File: config.mk
export PLATFORM = ihp-sg13g2
export DESIGN_NAME = vga_scan_gen_flat
export DESIGN_NICKNAME = d
export VERILOG_FILES = /design/src/rtl/vga_scan_gen_if.sv /design/src/rtl/vga_scan_gen.sv /design/src/flat_wrapper.sv
export SDC_FILE = /design/constraint.sdc
export NUM_CORES = 1
export LEC_CHECK = 0
export BUFFER_PORTS_ARGS = -buffer_cell sg13g2_buf_2
export CAP_MARGIN = 0
export CORE_MARGIN = 20
export CORE_UTILIZATION = 56
export DETAILED_ROUTE_END_ITERATION = 8
export PLACE_DENSITY = 0.83
export SLEW_MARGIN = 40
export SYNTH_ARGS = -nofsm -noshare
export SYNTH_HDL_FRONTEND = slang
export SYNTH_SLANG_ARGS = --single-unit
File: constraint.sdc
create_clock -name clk -period 1.63 [get_ports clk]
set_input_delay 0 -clock clk [delete_from_list [all_inputs] [get_ports clk]]
set_output_delay 0 -clock clk [all_outputs]
set_load 0.01 [all_outputs]
File: src/rtl/vga_scan_gen_if.sv
// rtl/vga_scan_gen_if.sv - raster position/sync bundle shared by scan source and painters
interface vga_scan_gen_if;
  logic        anim_en;
  logic [10:0] x;
  logic [10:0] y;
  logic        hsync;
  logic        vsync;
  logic        video_on;
  logic        frame_start;
  logic [10:0] delt;

  modport master (
    input  anim_en,
    output x, y, hsync, vsync, video_on, frame_start, delt
  );

  modport slave (
    output anim_en,
    input  x, y, hsync, vsync, video_on, frame_start, delt
  );
endinterface

File: src/rtl/vga_scan_gen.sv
// rtl/vga_scan_gen.sv - VGA raster counters, registered sync/coordinate decode and
// frame-synchronous bouncing horizontal offset
module vga_scan_gen #(
  parameter int H_VIS     = 800,
  parameter int H_FP      = 56,
  parameter int H_SYNC    = 120,
  parameter int H_BP      = 64,
  parameter int V_VIS     = 600,
  parameter int V_FP      = 37,
  parameter int V_SYNC    = 6,
  parameter int V_BP      = 23,
  parameter int SYNC_POL  = 1,
  parameter int DELT_MAX  = 250,
  parameter int DELT_STEP = 2
) (
  input  logic          clk,
  input  logic          rst,
  vga_scan_gen_if.master vif
);

  localparam int H_TOT = H_VIS + H_FP + H_SYNC + H_BP;
  localparam int V_TOT = V_VIS + V_FP + V_SYNC + V_BP;

  localparam logic [10:0] H_LAST = 11'(H_TOT - 1);
  localparam logic [10:0] V_LAST = 11'(V_TOT - 1);
  localparam logic [10:0] H_VISW = 11'(H_VIS);
  localparam logic [10:0] V_VISW = 11'(V_VIS);
  localparam logic [10:0] HS_BEG = 11'(H_VIS + H_FP);
  localparam logic [10:0] HS_END = 11'(H_VIS + H_FP + H_SYNC - 1);
  localparam logic [10:0] VS_BEG = 11'(V_VIS + V_FP);
  localparam logic [10:0] VS_END = 11'(V_VIS + V_FP + V_SYNC - 1);
  localparam logic        SYNC_ON = (SYNC_POL != 0);
  localparam logic [11:0] D_MAX12  = 12'(DELT_MAX);
  localparam logic [11:0] D_STEP12 = 12'(DELT_STEP);
  localparam logic [10:0] D_MAX11  = 11'(DELT_MAX);
  localparam logic [10:0] D_STEP11 = 11'(DELT_STEP);

  typedef enum logic {UP, DOWN} dir_t;

  logic [10:0] hcnt;
  logic [10:0] vcnt;
  logic        h_wrap;
  logic        boundary;
  logic        armed;
  dir_t        dir;
  dir_t        dir_nxt;
  logic [10:0] delt_nxt;
  logic [11:0] delt_up;

  assign h_wrap   = (hcnt == H_LAST);
  assign boundary = (hcnt == 11'd0) && (vcnt == 11'd0);

  always_ff @(posedge clk or negedge rst) begin
    if (!rst) begin
      hcnt <= 11'd0;
      vcnt <= 11'd0;
    end else begin
      hcnt <= h_wrap ? 11'd0 : hcnt + 11'd1;
      if (h_wrap)
        vcnt <= (vcnt == V_LAST) ? 11'd0 : vcnt + 11'd1;
    end
  end

  // Every output is decoded from the counters and registered, so all lag them by one cycle together.
  always_ff @(posedge clk or negedge rst) begin
    if (!rst) begin
      vif.x           <= 11'd0;
      vif.y           <= 11'd0;
      vif.hsync       <= ~SYNC_ON;
      vif.vsync       <= ~SYNC_ON;
      vif.video_on    <= 1'b0;
      vif.frame_start <= 1'b0;
    end else begin
      vif.x           <= hcnt;
      vif.y           <= vcnt;
      vif.hsync       <= (hcnt >= HS_BEG && hcnt <= HS_END) ? SYNC_ON : ~SYNC_ON;
      vif.vsync       <= (vcnt >= VS_BEG && vcnt <= VS_END) ? SYNC_ON : ~SYNC_ON;
      vif.video_on    <= (hcnt < H_VISW) && (vcnt < V_VISW);
      vif.frame_start <= boundary;
    end
  end

  // armed stays low through the first boundary after reset so frame 0 always shows delt=0.
  always_ff @(posedge clk or negedge rst) begin
    if (!rst) begin
      dir      <= UP;
      vif.delt <= 11'd0;
      armed    <= 1'b0;
    end else begin
      dir      <= dir_nxt;
      vif.delt <= delt_nxt;
      armed    <= 1'b1;
    end
  end

  assign delt_up = {1'b0, vif.delt} + D_STEP12;

  always_comb begin
    dir_nxt  = dir;
    delt_nxt = vif.delt;
    if (boundary && armed && vif.anim_en) begin
      case (dir)
        UP: begin
          if (delt_up >= D_MAX12) begin
            delt_nxt = D_MAX11;
            dir_nxt  = DOWN;
          end else begin
            delt_nxt = delt_up[10:0];
          end
        end
        DOWN: begin
          if (vif.delt <= D_STEP11) begin
            delt_nxt = 11'd0;
            dir_nxt  = UP;
          end else begin
            delt_nxt = vif.delt - D_STEP11;
          end
        end
        default: begin
          delt_nxt = 11'd0;
          dir_nxt  = UP;
        end
      endcase
    end
  end

endmodule

File: src/flat_wrapper.sv
// flat-port wrapper written by rule: the top's interface ports become plain ports
module vga_scan_gen_flat 
#(
  parameter int H_VIS     = 800,
  parameter int H_FP      = 56,
  parameter int H_SYNC    = 120,
  parameter int H_BP      = 64,
  parameter int V_VIS     = 600,
  parameter int V_FP      = 37,
  parameter int V_SYNC    = 6,
  parameter int V_BP      = 23,
  parameter int SYNC_POL  = 1,
  parameter int DELT_MAX  = 250,
  parameter int DELT_STEP = 2
)
  (clk, rst, vif_anim_en, vif_x, vif_y, vif_hsync, vif_vsync, vif_video_on, vif_frame_start, vif_delt);
  vga_scan_gen_if vif_i ();
  input  logic clk;
  input  logic rst;
  input wire logic [$bits(vif_i.anim_en)-1:0] vif_anim_en;
  output wire logic [$bits(vif_i.x)-1:0] vif_x;
  output wire logic [$bits(vif_i.y)-1:0] vif_y;
  output wire logic [$bits(vif_i.hsync)-1:0] vif_hsync;
  output wire logic [$bits(vif_i.vsync)-1:0] vif_vsync;
  output wire logic [$bits(vif_i.video_on)-1:0] vif_video_on;
  output wire logic [$bits(vif_i.frame_start)-1:0] vif_frame_start;
  output wire logic [$bits(vif_i.delt)-1:0] vif_delt;
  assign vif_i.anim_en = vif_anim_en;
  assign vif_x = vif_i.x;
  assign vif_y = vif_i.y;
  assign vif_hsync = vif_i.hsync;
  assign vif_vsync = vif_i.vsync;
  assign vif_video_on = vif_i.video_on;
  assign vif_frame_start = vif_i.frame_start;
  assign vif_delt = vif_i.delt;
  vga_scan_gen #(.H_VIS(H_VIS), .H_FP(H_FP), .H_SYNC(H_SYNC), .H_BP(H_BP), .V_VIS(V_VIS), .V_FP(V_FP), .V_SYNC(V_SYNC), .V_BP(V_BP), .SYNC_POL(SYNC_POL), .DELT_MAX(DELT_MAX), .DELT_STEP(DELT_STEP)) u_core (.clk(clk), .rst(rst), .vif(vif_i));
endmodule
==> Word level (Yosys, flattened, before mapping) <==
Index checks and enable logic that the tools add are counted.
{ "word_totals": {"out_inout_bits": 37, "word_cells": 44, "reg_bits": 61, "input_bits": 3} }
{ "op_classes": {"reduce_logical": 8, "add_sub_neg": 4, "n_lt_le_gt_ge": 8, "muxes": 10, "n_eq_ne": 2, "bitwise": 1} }
{ "op_table": {"columns": ["cell", "n"], "rows": [
  ["2-to-1 mux 11 bit", 4],
  ["adder 11 x 1 -> 11 bit (second input constant)", 2],
  [">= comparator 11 x 10 -> 1 bit (second input constant)", 2],
  ["<= comparator 11 x 10 -> 1 bit (second input constant)", 2],
  ["logical NOT 11 bit", 2],
  ["less-than comparator 11 x 10 -> 1 bit (second input constant)", 2],
  ["one-hot mux 11 bit (2 select lines)", 1],
  ["adder 11 x 2 -> 12 bit (second input constant)", 1],
  [">= comparator 12 x 8 -> 1 bit (second input constant)", 1],
  ["equality test 11 x 10 -> 1 bit (second input constant)", 1],
  ["equality test 11 bit (second input constant)", 1],
  ["<= comparator 11 x 2 -> 1 bit (second input constant)", 1],
  ["subtractor 11 x 2 -> 11 bit (second input constant)", 1],
  ["logical AND 1 bit", 6],
  ["2-to-1 mux 1 bit", 4],
  ["one-hot mux 1 bit (2 select lines)", 1],
  ["inverter 1 bit", 1]
]} }

==> Depth between registers and ports, before layout <==
Gate-level depths: netlist of the first run.
{ "logic_depth": {"ltp_word": 4, "depth_mapped": 7, "depth_no_buf": 5} }

==> Least setup slack after synthesis of the first run <==
No wires, ideal clock.
{ "synth_path": {"kind": "register to register", "from": "reg u_core.vcnt[4]", "to": "reg, netlist name u_core.vif.delt[2]", "t_arrival_ns": 1.147, "path_buffers": 1, "period_less_slack_ns": 1.271, "setup_slack_ns": 0.359, "setup_time_ns": 0.124, "required_time_ns": 1.506, "stages_incl_launch_ff": 7, "path_cell_list": "dfrbpq_1 -> nor4_2 -> nand4_1 -> or4_2 -> buf_8 -> a221oi_1 -> o21ai_1"} }
{ "synth_between": {"elab_chain_cells": 4} }
{ "synth_rtl": {"columns": ["element", "line", "text"], "rows": [
  ["from (decl)", "vga_scan_gen.sv:41", "logic [10:0] vcnt;"],
  ["from (signal assigned)", "vga_scan_gen.sv:60", "vcnt <= (vcnt == V_LAST) ? 11'd0 : vcnt + 11'd1;"],
  ["logical NOT 11 bit", "vga_scan_gen.sv:51", "assign boundary = (hcnt == 11'd0) && (vcnt == 11'd0);"],
  ["logical AND 1 bit", "vga_scan_gen.sv:51", null],
  ["logical AND 1 bit (2 in a row)", "vga_scan_gen.sv:101", "if (boundary && armed && vif.anim_en) begin"]
]} }
Every way passes these cells.
A chain may end at the register's enable or synchronous reset.

==> Final worst setup path of the first run <==
{ "layout_path": {"from": "reg u_core.hcnt[5]", "to": "reg, netlist name u_core.vif.delt[5]"} }
{ "layout_between": {"elab_chain_cells": 4} }
{ "layout_rtl": {"columns": ["element", "line", "text"], "rows": [
  ["from (decl)", "vga_scan_gen.sv:40", "logic [10:0] hcnt;"],
  ["from (signal assigned)", "vga_scan_gen.sv:58", "hcnt <= h_wrap ? 11'd0 : hcnt + 11'd1;"],
  ["logical NOT 11 bit", "vga_scan_gen.sv:51", null],
  ["logical AND 1 bit", "vga_scan_gen.sv:51", null],
  ["logical AND 1 bit (2 in a row)", "vga_scan_gen.sv:101", null]
]} }
Every way passes these cells.

==> results of run 1 <==
==> worst paths after layout <==
path	from	to	slack [ns]	cells past startpoint
setup / recovery	u_core.hcnt[5]	u_core.vif.delt[5]	0.18	6
hold / removal	vif_anim_en	u_core.vif.delt[3]	0.02	4
setup reg to reg	u_core.hcnt[5]	u_core.vif.delt[5]	0.18	6
hold reg to reg	u_core.hcnt[9]	u_core.vif.x[9]	0.25	0
max in group asynchronous	rst	u_core.vcnt[1]	0.84	4
min in group asynchronous	rst	u_core.vif.delt[6]	0.25	2
==> synthesized netlist by cell type (2+ instances only) <==
master | instances | area share
xor2_1 | 5 | 0.015
dfrbpq_1 | 60 | 0.60
or4_1 | 3 | 0.0089
a22oi_1 | 3 | 0.0066
nor2_1 | 16 | 0.024
a21oi_1 | 8 | 0.015
a21o_1 | 5 | 0.013
nor3_1 | 17 | 0.031
nor4_2 | 2 | 0.0089
or3_1 | 3 | 0.0078
a221oi_1 | 2 | 0.0059
nor2b_1 | 4 | 0.0074
xnor2_1 | 16 | 0.047
buf_1 | 8 | 0.012
nand4_1 | 9 | 0.020
buf_8 | 2 | 0.0096
nand3_1 | 8 | 0.015
nand2_1 | 20 | 0.030
o21ai_1 | 22 | 0.041
nor4_1 | 7 | 0.016
and2_1 | 10 | 0.018
nor3_2 | 2 | 0.0066
nand2b_1 | 4 | 0.0074
or2_1 | 3 | 0.0055
and4_1 | 2 | 0.0059
inv_1 | 10 | 0.011
==> sequential cells by signal, summed over array words and instances, names as in the netlist <==
signal                  count
u_core.vif.vsync            1
u_core.vif.x               11
u_core.dir                  1
u_core.hcnt                11
u_core.vif.video_on         1
u_core.vif.y               11
u_core.vcnt                11
u_core.vif.hsync            1
u_core.vif.delt            10
u_core.armed                1
u_core.vif.frame_start      1
==> final cells by class <==
class,instances,area share
clock buffer,17,0.06792
clock inverter,4,0.003774
inverter,10,0.009434
multi-input combinational,175,0.3123
sequential,60,0.5094
tie,2,0.002516
timing repair buffer,64,0.09465
==> metal layers <==
metal	up-vias	track usage	routed length (um)
Metal2	924	0.1713	4378
Metal1	1094	-	-
Metal5	-	0	0
Metal3	39	0.1074	3691
Metal4	0	0	147
==> power groups by stage <==
stage	Sequential [uW]	Clock [uW]	Combinational (uW)
floorplan	1980	0	7.91
global placement	1980	0	36.2
detailed placement	1980	0	37.1
CTS	1960	1180	38.6
global route	1960	1240	42.3
finish	1960	1150	38.4
==> critical path: cells and delay by family, from the launching register on <==
kind / cells / cell delay [ns]
flip-flops: 1 / 0.24
buffers and inverters: 1 / 0.17
AO/OA/AOI/OAI: 2 / 0.17
AND/OR/NAND/NOR: 3 / 0.75
==> stage by stage <==
step | hold WS (ns) | area [sq um]
2_1_floorplan | 0.09701 | 4915
6_report | 0.01886 | 5770
3_3_place_gp | 0.2181 | 5340
5_1_grt | 0.006214 | 5770
4_1_cts | 0.002012 | 5770
3_5_place_dp | 0.2206 | 5340
==> logic make-up (layout without fill, tap and decap cells) <==
| group | after synthesis | in the layout | synth area share |
|---|---|---|---|
| muxes | 1 | 1 | 0.003691 |
| DFF | 60 | 60 | 0.5980 |
| other | 2 | 2 | 0.002953 |
| xor gates and xnor gates | 21 | 21 | 0.06202 |
| AOI/OAI and AO/OA | 40 | 40 | 0.08082 |
| buffers and inverters | 20 | 95 | 0.03249 |
| and+or+nand+nor | 113 | 113 | 0.2200 |
==> what timing repair did <==
item / CTS / global route
endpoints found under the hold margin: 3 / 0
setup buffers: 0 / 0
hold buffers: 1 / 0
==> summary.md, run 1 <==
| Metric | Value |
|---|---|
| Synth unique cells | 32 |
| CP most frequent cell | o21ai_1 |
| Port bufs | 38 |
| Most frequent cells in the layout | dfrbpq_1, buf_2, buf_1 |
| Switch share | 0.1385 |
| Buffer type at the clock tree root | buf_4 |
| Cell Count, Final, Fillers Out | 332 |
| Syn Std Cell Area | 4915 sq um |
| Core ar. | 8448 sq um |
| Nets@finish | 333 |
| Clk pwr share | 0.365 |
| Final Hold Vio Count | 0 |
| Crit-path max FO | 8 |
| First-pass GRT wire length | 13,210 um |
| Area of the multi-input gates | 1802 sq um |
| Initial drt markers | 160 |
| Failing checks | max-fanout violations |
| Mean Syn Cell Area | 19.13 sq um |
| Worst path max stage delay | 0.34 ns |
| CP cell instances | nor3_2 > nand4_1 > or4_2 > buf_1 > o21ai_1 > o21ai_1 |
| Antenna Violating Nets Remaining | 0 |
| Die ar. | 17,870 sq um |
| Largest net degree at the start of global routing | 17 |
| Clock-pin slew on the worst setup and hold paths | 0.03 ns |
| Net Sw Power | 436.6 uW |
| H-tree lvl count | 4 |
| Tcrit/Tclk final | 0.8884 |
| Logic gate share of total power | 0.012 |
| Post-CTS Resized | 0 |
| Final setup viols | 0 |
| Max IR drop VDD | 3741 uV |
| DRC viols | 0 |
| Post-DR vias/cell | 6.196 |
| Setup crit end kind | register |
| Final Power | 3153 uW |
| Share of cells above drive strength 1 | 0.1867 |
| CTS Buf Count | 17 |
| Tot GR Track Use | 0.06764 |
| Syn nets | 260 |
| Post-layout minimum cycle time | 1.448 ns |
| Initial antenna violation count | 0 |
| Critical Path Start Type | register |
| Max clock buf depth | 2 |
| Synth Warn # | 1 |
| Final core utilization | 0.6830 |
| Worst-Margin Slew | 0.3538 ns |
| Max-cap violations | 0 |
| CTS tree | built |
| DP Cell Count | 310 |
| DP Wirelength | 6136 um |
| Synth Register Bits | 60 |
| Crit Path Category | reg -> reg |
| Vias in the first global route | 2,100 |
| Int Power | 2716 uW |
| Max Slew Vio Count | 0 |
| Area growth syn-to-layout | 17.39% |
| Seq/Total Area, Yosys | 0.5980 |
| Commonest non-fill, non-tap cell in the layout | dfrbpq_1 |
| Fill cells | 401 |
| Sequential group share of total power | 0.623 |
| Initial Util | 0.5818 |
| Max Freq | 690.6 MHz |
| N_taps | 0 |
| Die Ht | 133.7 um |
| Slew margin rel. | 0.8589 |
| CTS Sinks | 60 |
| Post-Route WL | 8218 um |
| Grt ovf | 0 |
| Rows | 24 |
| Gp weighted congestion | 0.4847 |
| Worst EP required | 1.84 ns |
| FF/Latch Area | 2939 sq um |
| CP arrival | 1.65 ns |
| Synth Instances | 257 |
| Pins over their fanout limit | 1 |
| Hold WC Path Type | in -> reg |
| Skew final | 0.005157 ns |
| Io pins | 40 |
| RSZ-0062 raised after global routing | false |
| Pre-Repair DR Iteration Count | 4 |
| Worst slack, placed | 0.1876 ns |
| Routed WL per cell | 24.75 um |
| Pwr per Cell Area | 546.5 nW/um^2 |
| Top_reg_cell synth | dfrbpq_1 |
| Slowest cell on crit path | or4_2 |
| Final setup margin | 0.1820 ns |
| Worst-Skew Late Latency | 0.33 ns |
| Outcome | finished with violations |
| Vias | 2,057 |
| Total negative slack | 0 ns |
| Die W | 133.7 um |
| Inserted Diodes | 0 |
| Leak | 0.2030 uW |
No activity file was read; power rests on OpenSTA's default activity.
==> run 2, diff against run 1 <==
HOLD_SLACK_MARGIN = 0.02   (was default)
==> run 2 against run 1 <==
The flow still finishes with violations (max-fanout violations). Sequential power barely moved. Wire length barely moved. Core utilization rose by 0.19 points. Critical path depth did not move. First-iteration DRC count fell by 11%. Register-to-register slack barely moved. Critical path type unchanged. Critical endpoint unchanged.
==> summary.md, run 2 (same netlist as run 1, synthesis figures left out) <==
| Metric | Value |
|---|---|
| Outcome | finished with violations |
| Failing checks | max-fanout violations |
| Pwr per Cell Area | 545.1 nW/um^2 |
| Antenna Violating Nets Remaining | 0 |
| Final Power | 3154 uW |
| CTS Sinks | 60 |
| Max IR drop VDD | 3742 uV |
| CP arrival | 1.66 ns |
| Vias | 2,061 |
| Largest net degree at the start of global routing | 17 |
| Tot GR Track Use | 0.06776 |
| Area growth syn-to-layout | 17.72% |
| Buffer type at the clock tree root | buf_4 |
| Commonest non-fill, non-tap cell in the layout | dfrbpq_1 |
| Final hold slack | 0.2497 ns |
| Worst EP required | 1.84 ns |
| Pre-Repair DR Iteration Count | 4 |
| CTS Buf Count | 17 |
| Leak | 0.2022 uW |
| Io pins | 40 |
| Post-DR vias/cell | 6.189 |
| Inserted Diodes | 0 |
| Setup crit end kind | register |
| Worst-Skew Late Latency | 0.33 ns |
| Total negative slack | 0 ns |
| RSZ-0062 raised after global routing | false |
| Max-cap violations | 0 |
| WL Metal4 | 148 um |
| Rows | 24 |
| Final setup viols | 0 |
| Grt ovf | 0 |
| Max clock buf depth | 2 |
| Worst-Margin Slew | 0.3560 ns |
| Worst slack, placed | 0.1876 ns |
| Post-CTS Resized | 0 |
| First-pass GRT wire length | 13,240 um |
| Postcts setup bufs | 0 |
| Metal2 Wirelength | 4383 um |
| Crit Path Category | reg -> reg |
| Initial Util | 0.5818 |
| Slew margin rel. | 0.8580 |
| Gp weighted congestion | 0.4847 |
| DP Wirelength | 6136 um |
| Final Hold Vio Count | 0 |
| Vias in the first global route | 2,108 |
| Tcrit/Tclk final | 0.8900 |
| Port bufs | 38 |
| Hold buffer count at CTS | 2 |
| H-tree lvl count | 4 |
| Initial drt markers | 142 |
| Metal3 wire length | 3694 um |
| Critical Path Start Type | register |
| Fill cells | 400 |
| Nets@finish | 334 |
| Hold WC Path Type | in -> async |
| Die ar. | 17,870 sq um |
| Share of cells above drive strength 1 | 0.1862 |
| Pins over their fanout limit | 1 |
| Crit-path max FO | 8 |
| DRC viols | 0 |
| Post-Route WL | 8226 um |
| Post-layout minimum cycle time | 1.451 ns |
| Core ar. | 8448 sq um |
| Max Slew Vio Count | 0 |
| Final setup margin | 0.1794 ns |
| Skew final | 0.005110 ns |
| Area of placed instances | 5340 sq um |
| CTS tree | built |
| Die W | 133.7 um |
| Max Freq | 689.4 MHz |
| Die Ht | 133.7 um |
| N_taps | 0 |
| Initial antenna violation count | 0 |
| Most frequent cells in the layout | dfrbpq_1, buf_2, buf_1 |
| Clock-pin slew on the worst setup and hold paths | 0.03 ns |
| Design Area, Final | 5786 sq um |
| Routed WL per cell | 24.70 um |
## run 2: cell count changes in the layout (fill, tap and decap cells not counted), sizes merged
cell,before,now
dlygate4sd3,1,2
## run 2: routing by layer
metal,up-vias,share of wire,track usage
Metal5,-,0,0
Metal4,0,0.018,0
Metal3,42,0.45,0.1078
Metal2,923,0.53,0.1713
Metal1,1096,-,-
## run 2: worst paths after layout
| check | startpoint | end | slack (ns) | cells after the start |
|---|---|---|---|---|
| max in group asynchronous | rst | u_core.vcnt[1] | 0.84 | 4 |
| worst min-delay path | rst | u_core.vif.delt[6] | 0.25 | 2 |
| worst max register to register | u_core.hcnt[5] | u_core.vif.delt[5] | 0.18 | 6 |
| min in group clk | u_core.hcnt[9] | u_core.vif.x[9] | 0.25 | 0 |
| worst min register to register | u_core.hcnt[9] | u_core.vif.x[9] | 0.25 | 0 |
| worst max-delay path | u_core.hcnt[5] | u_core.vif.delt[5] | 0.18 | 6 |
## run 2: critical path: stages, from the launching register on
cell	delay [ns]
dfrbpq_1	0.24
nor3_2	0.18
nand4_1	0.23
or4_2	0.34
buf_1	0.17
o21ai_1	0.12
o21ai_1	0.05
## run 2: layout make-up
cell class	instances	area [sq um]	area share
clock buffer	17	391.9	0.06773
clock inverter	4	21.77	0.003763
inverter	10	54.43	0.009407
multi-input combinational	175	1802	0.3114
sequential	60	2939	0.5080
tie	2	14.52	0.002509
timing repair buffer	65	562.5	0.09721
## run 2: power by group
| part | internal [uW] | total (uW) | switching [uW] |
|---|---|---|---|
| logic | 12.1 | 39.8 | 27.7 |
| clock network | 744 | 1150 | 406 |
| registers | 1960 | 1960 | 2.56 |
## run 2: through the flow
stage,instances,util
floorplan,257,-
global placement,310,0.6321
detailed placement,310,0.6321
CTS,333,0.6849
global route,333,0.6849
finish,333,0.6849
==> run 3, diff against run 2 <==
CORE_ASPECT_RATIO = 2   (was default)
==> run 3 against run 2 <==
Clock skew barely moved. Critical path depth shrank 1. Sequential power hardly changed. Critical path type unchanged. First-iteration DRC count grew 27%. The run still ends with max-fanout violations unresolved. Clock-buffer cell count is the same. Worst setup slack lost 0.011 ns. Core utilization increased by 0.078 points. Fmax fell by 0.74%. Total power shrank 0.14%. Clock power hardly changed. Non-clock buffer count up 3.
==> summary.md, run 3 (same netlist as run 1, synthesis figures left out) <==
| Metric | Value |
|---|---|
| Final Hold Vio Count | 0 |
| First-pass GRT wire length | 14,170 um |
| Failing checks | max-fanout violations |
| Most frequent cells in the layout | dfrbpq_1, buf_2, buf_1 |
| CTS Sinks | 60 |
| Die W | 106.2 um |
| Nets@finish | 337 |
| Max Slew Vio Count | 0 |
| Total negative slack | 0 ns |
| DP Cell Count | 314 |
| Hold WC Path Type | in -> reg |
| Skew final | 0.005169 ns |
| Worst-Margin Slew | 0.4146 ns |
| Share of cells above drive strength 1 | 0.1786 |
| Postcts setup bufs | 0 |
| Initial antenna violation count | 0 |
| Critical Path Start Type | register |
| DRC viols | 0 |
| Slew margin rel. | 0.8346 |
| Buffer type at the clock tree root | buf_4 |
| Outcome | finished with violations |
| Metal4 usage | 0.005935 |
| Crit Path Category | reg -> reg |
| DP Wirelength | 6769 um |
| Pwr per Cell Area | 543.5 nW/um^2 |
| Pre-Repair DR Iteration Count | 4 |
| Tot GR Track Use | 0.07549 |
| Inserted Diodes | 0 |
| Max clock buf depth | 2 |
| Die Ht | 172.5 um |
| Gp weighted congestion | 0.4793 |
| N_taps | 0 |
| Post-layout minimum cycle time | 1.461 ns |
| Worst-Skew Late Latency | 0.33 ns |
| GRT Max-Usage Layer | Metal2 |
| GRT Metal3 Usage | 0.07834 |
| Max IR drop VDD | 8393 uV |
| Initial Util | 0.5816 |
| Tcrit/Tclk final | 0.8966 |
| Clock-pin slew on the worst setup and hold paths | 0.03 ns |
| Antenna Violating Nets Remaining | 0 |
| Post-DR vias/cell | 6.714 |
| Port bufs | 38 |
| Routed WL per cell | 27.46 um |
| Max Freq | 684.3 MHz |
| Initial drt markers | 181 |
| CTS Buf Count | 17 |
| RSZ-0062 raised after global routing | false |
| H-tree lvl count | 4 |
| Setup crit end kind | register |
| Rows | 34 |
| CP arrival | 1.67 ns |
| Worst EP required | 1.84 ns |
| Die ar. | 18,330 sq um |
| Io pins | 40 |
| CTS tree | built |
| Max-cap violations | 0 |
| Pins over their fanout limit | 1 |
| Grt ovf | 0 |
| Largest net degree at the start of global routing | 17 |
| Commonest non-fill, non-tap cell in the layout | dfrbpq_1 |
| Final setup viols | 0 |
| Leak | 0.2013 uW |
| Post-Route WL | 9225 um |
| Cell Count, Final, Fillers Out | 336 |
| Crit-path max FO | 8 |
| Vias in the first global route | 2,058 |
| Area growth syn-to-layout | 17.90% |
| GR Util Metal2 | 0.2398 |
| Vias | 2,256 |
| Core ar. | 8451 sq um |
==> run 3: changes by cell type in the layout (fill, tap and decap cells not counted) <==
cell,change
buf_2,-2
buf_1,+6
dlygate4sd3_1,-1
==> run 3: through the flow <==
step           worst slack, ns  power (uW)  utilization  hold WS [ns]  cell area [sq um]
2_1_floorplan           0.3586        1991            -       0.09701               4915
3_3_place_gp            0.2542        2019       0.6348        0.2296               5365
3_5_place_dp            0.2056        2020       0.6348        0.2295               5365
4_1_cts                 0.1835        3174       0.6857       0.04977               5795
5_1_grt                0.02188        3244       0.6857       0.08044               5795
6_report                0.1686        3150       0.6857       0.05893               5795
==> run 3: metal layers <==
layer	up-vias	share of wire	wire length, um
Metal4	4	0.086	790
Metal2	1013	0.60	5526
Metal3	134	0.31	2905
Metal5	-	0.00022	2
Metal1	1105	-	-
==> run 3: power breakdown <==
group | internal [uW] | switching, uW
combinational | 11.4 | 28.6
sequential | 1960 | 2.23
clock | 744 | 402
total | 2720 | 433
==> run 3: final timing paths <==
check / from / end / depth (start not counted) / slack (ns)
worst max register to register: u_core.hcnt[5] / u_core.vif.delt[7] / 5 / 0.17
worst max-delay path: u_core.hcnt[5] / u_core.vif.delt[7] / 5 / 0.17
max in group asynchronous: rst / u_core.vcnt[1] / 4 / 0.84
worst min register to register: u_core.hcnt[2] / u_core.vif.x[2] / 0 / 0.26
min in group asynchronous: rst / u_core.vif.y[4] / 2 / 0.28
worst min-delay path: vif_anim_en / u_core.vif.delt[1] / 5 / 0.06
==> run 3: worst max-delay path, stage by stage (launching register included) <==
cell	delay, ns
dfrbpq_1	0.25
nor3_2	0.18
nand4_1	0.21
nor4_2	0.41
nand4_1	0.18
and3_1	0.12
==> run 3: area by class of cell <==
class                   count  area, sq um
clock buffers              17        391.9
inverters                  10        54.43
multi-input cells         175         1802
clock inverters             4        21.77
tie cells                   2        14.52
flip-flops and latches     60         2939
fillers                   398         2656
repair buffers             68        571.5
==> run 3: timing repair <==
action,CTS,global route
hold endpoints to repair,5,0
hold buffers,1,0
gates resized for setup,0,0
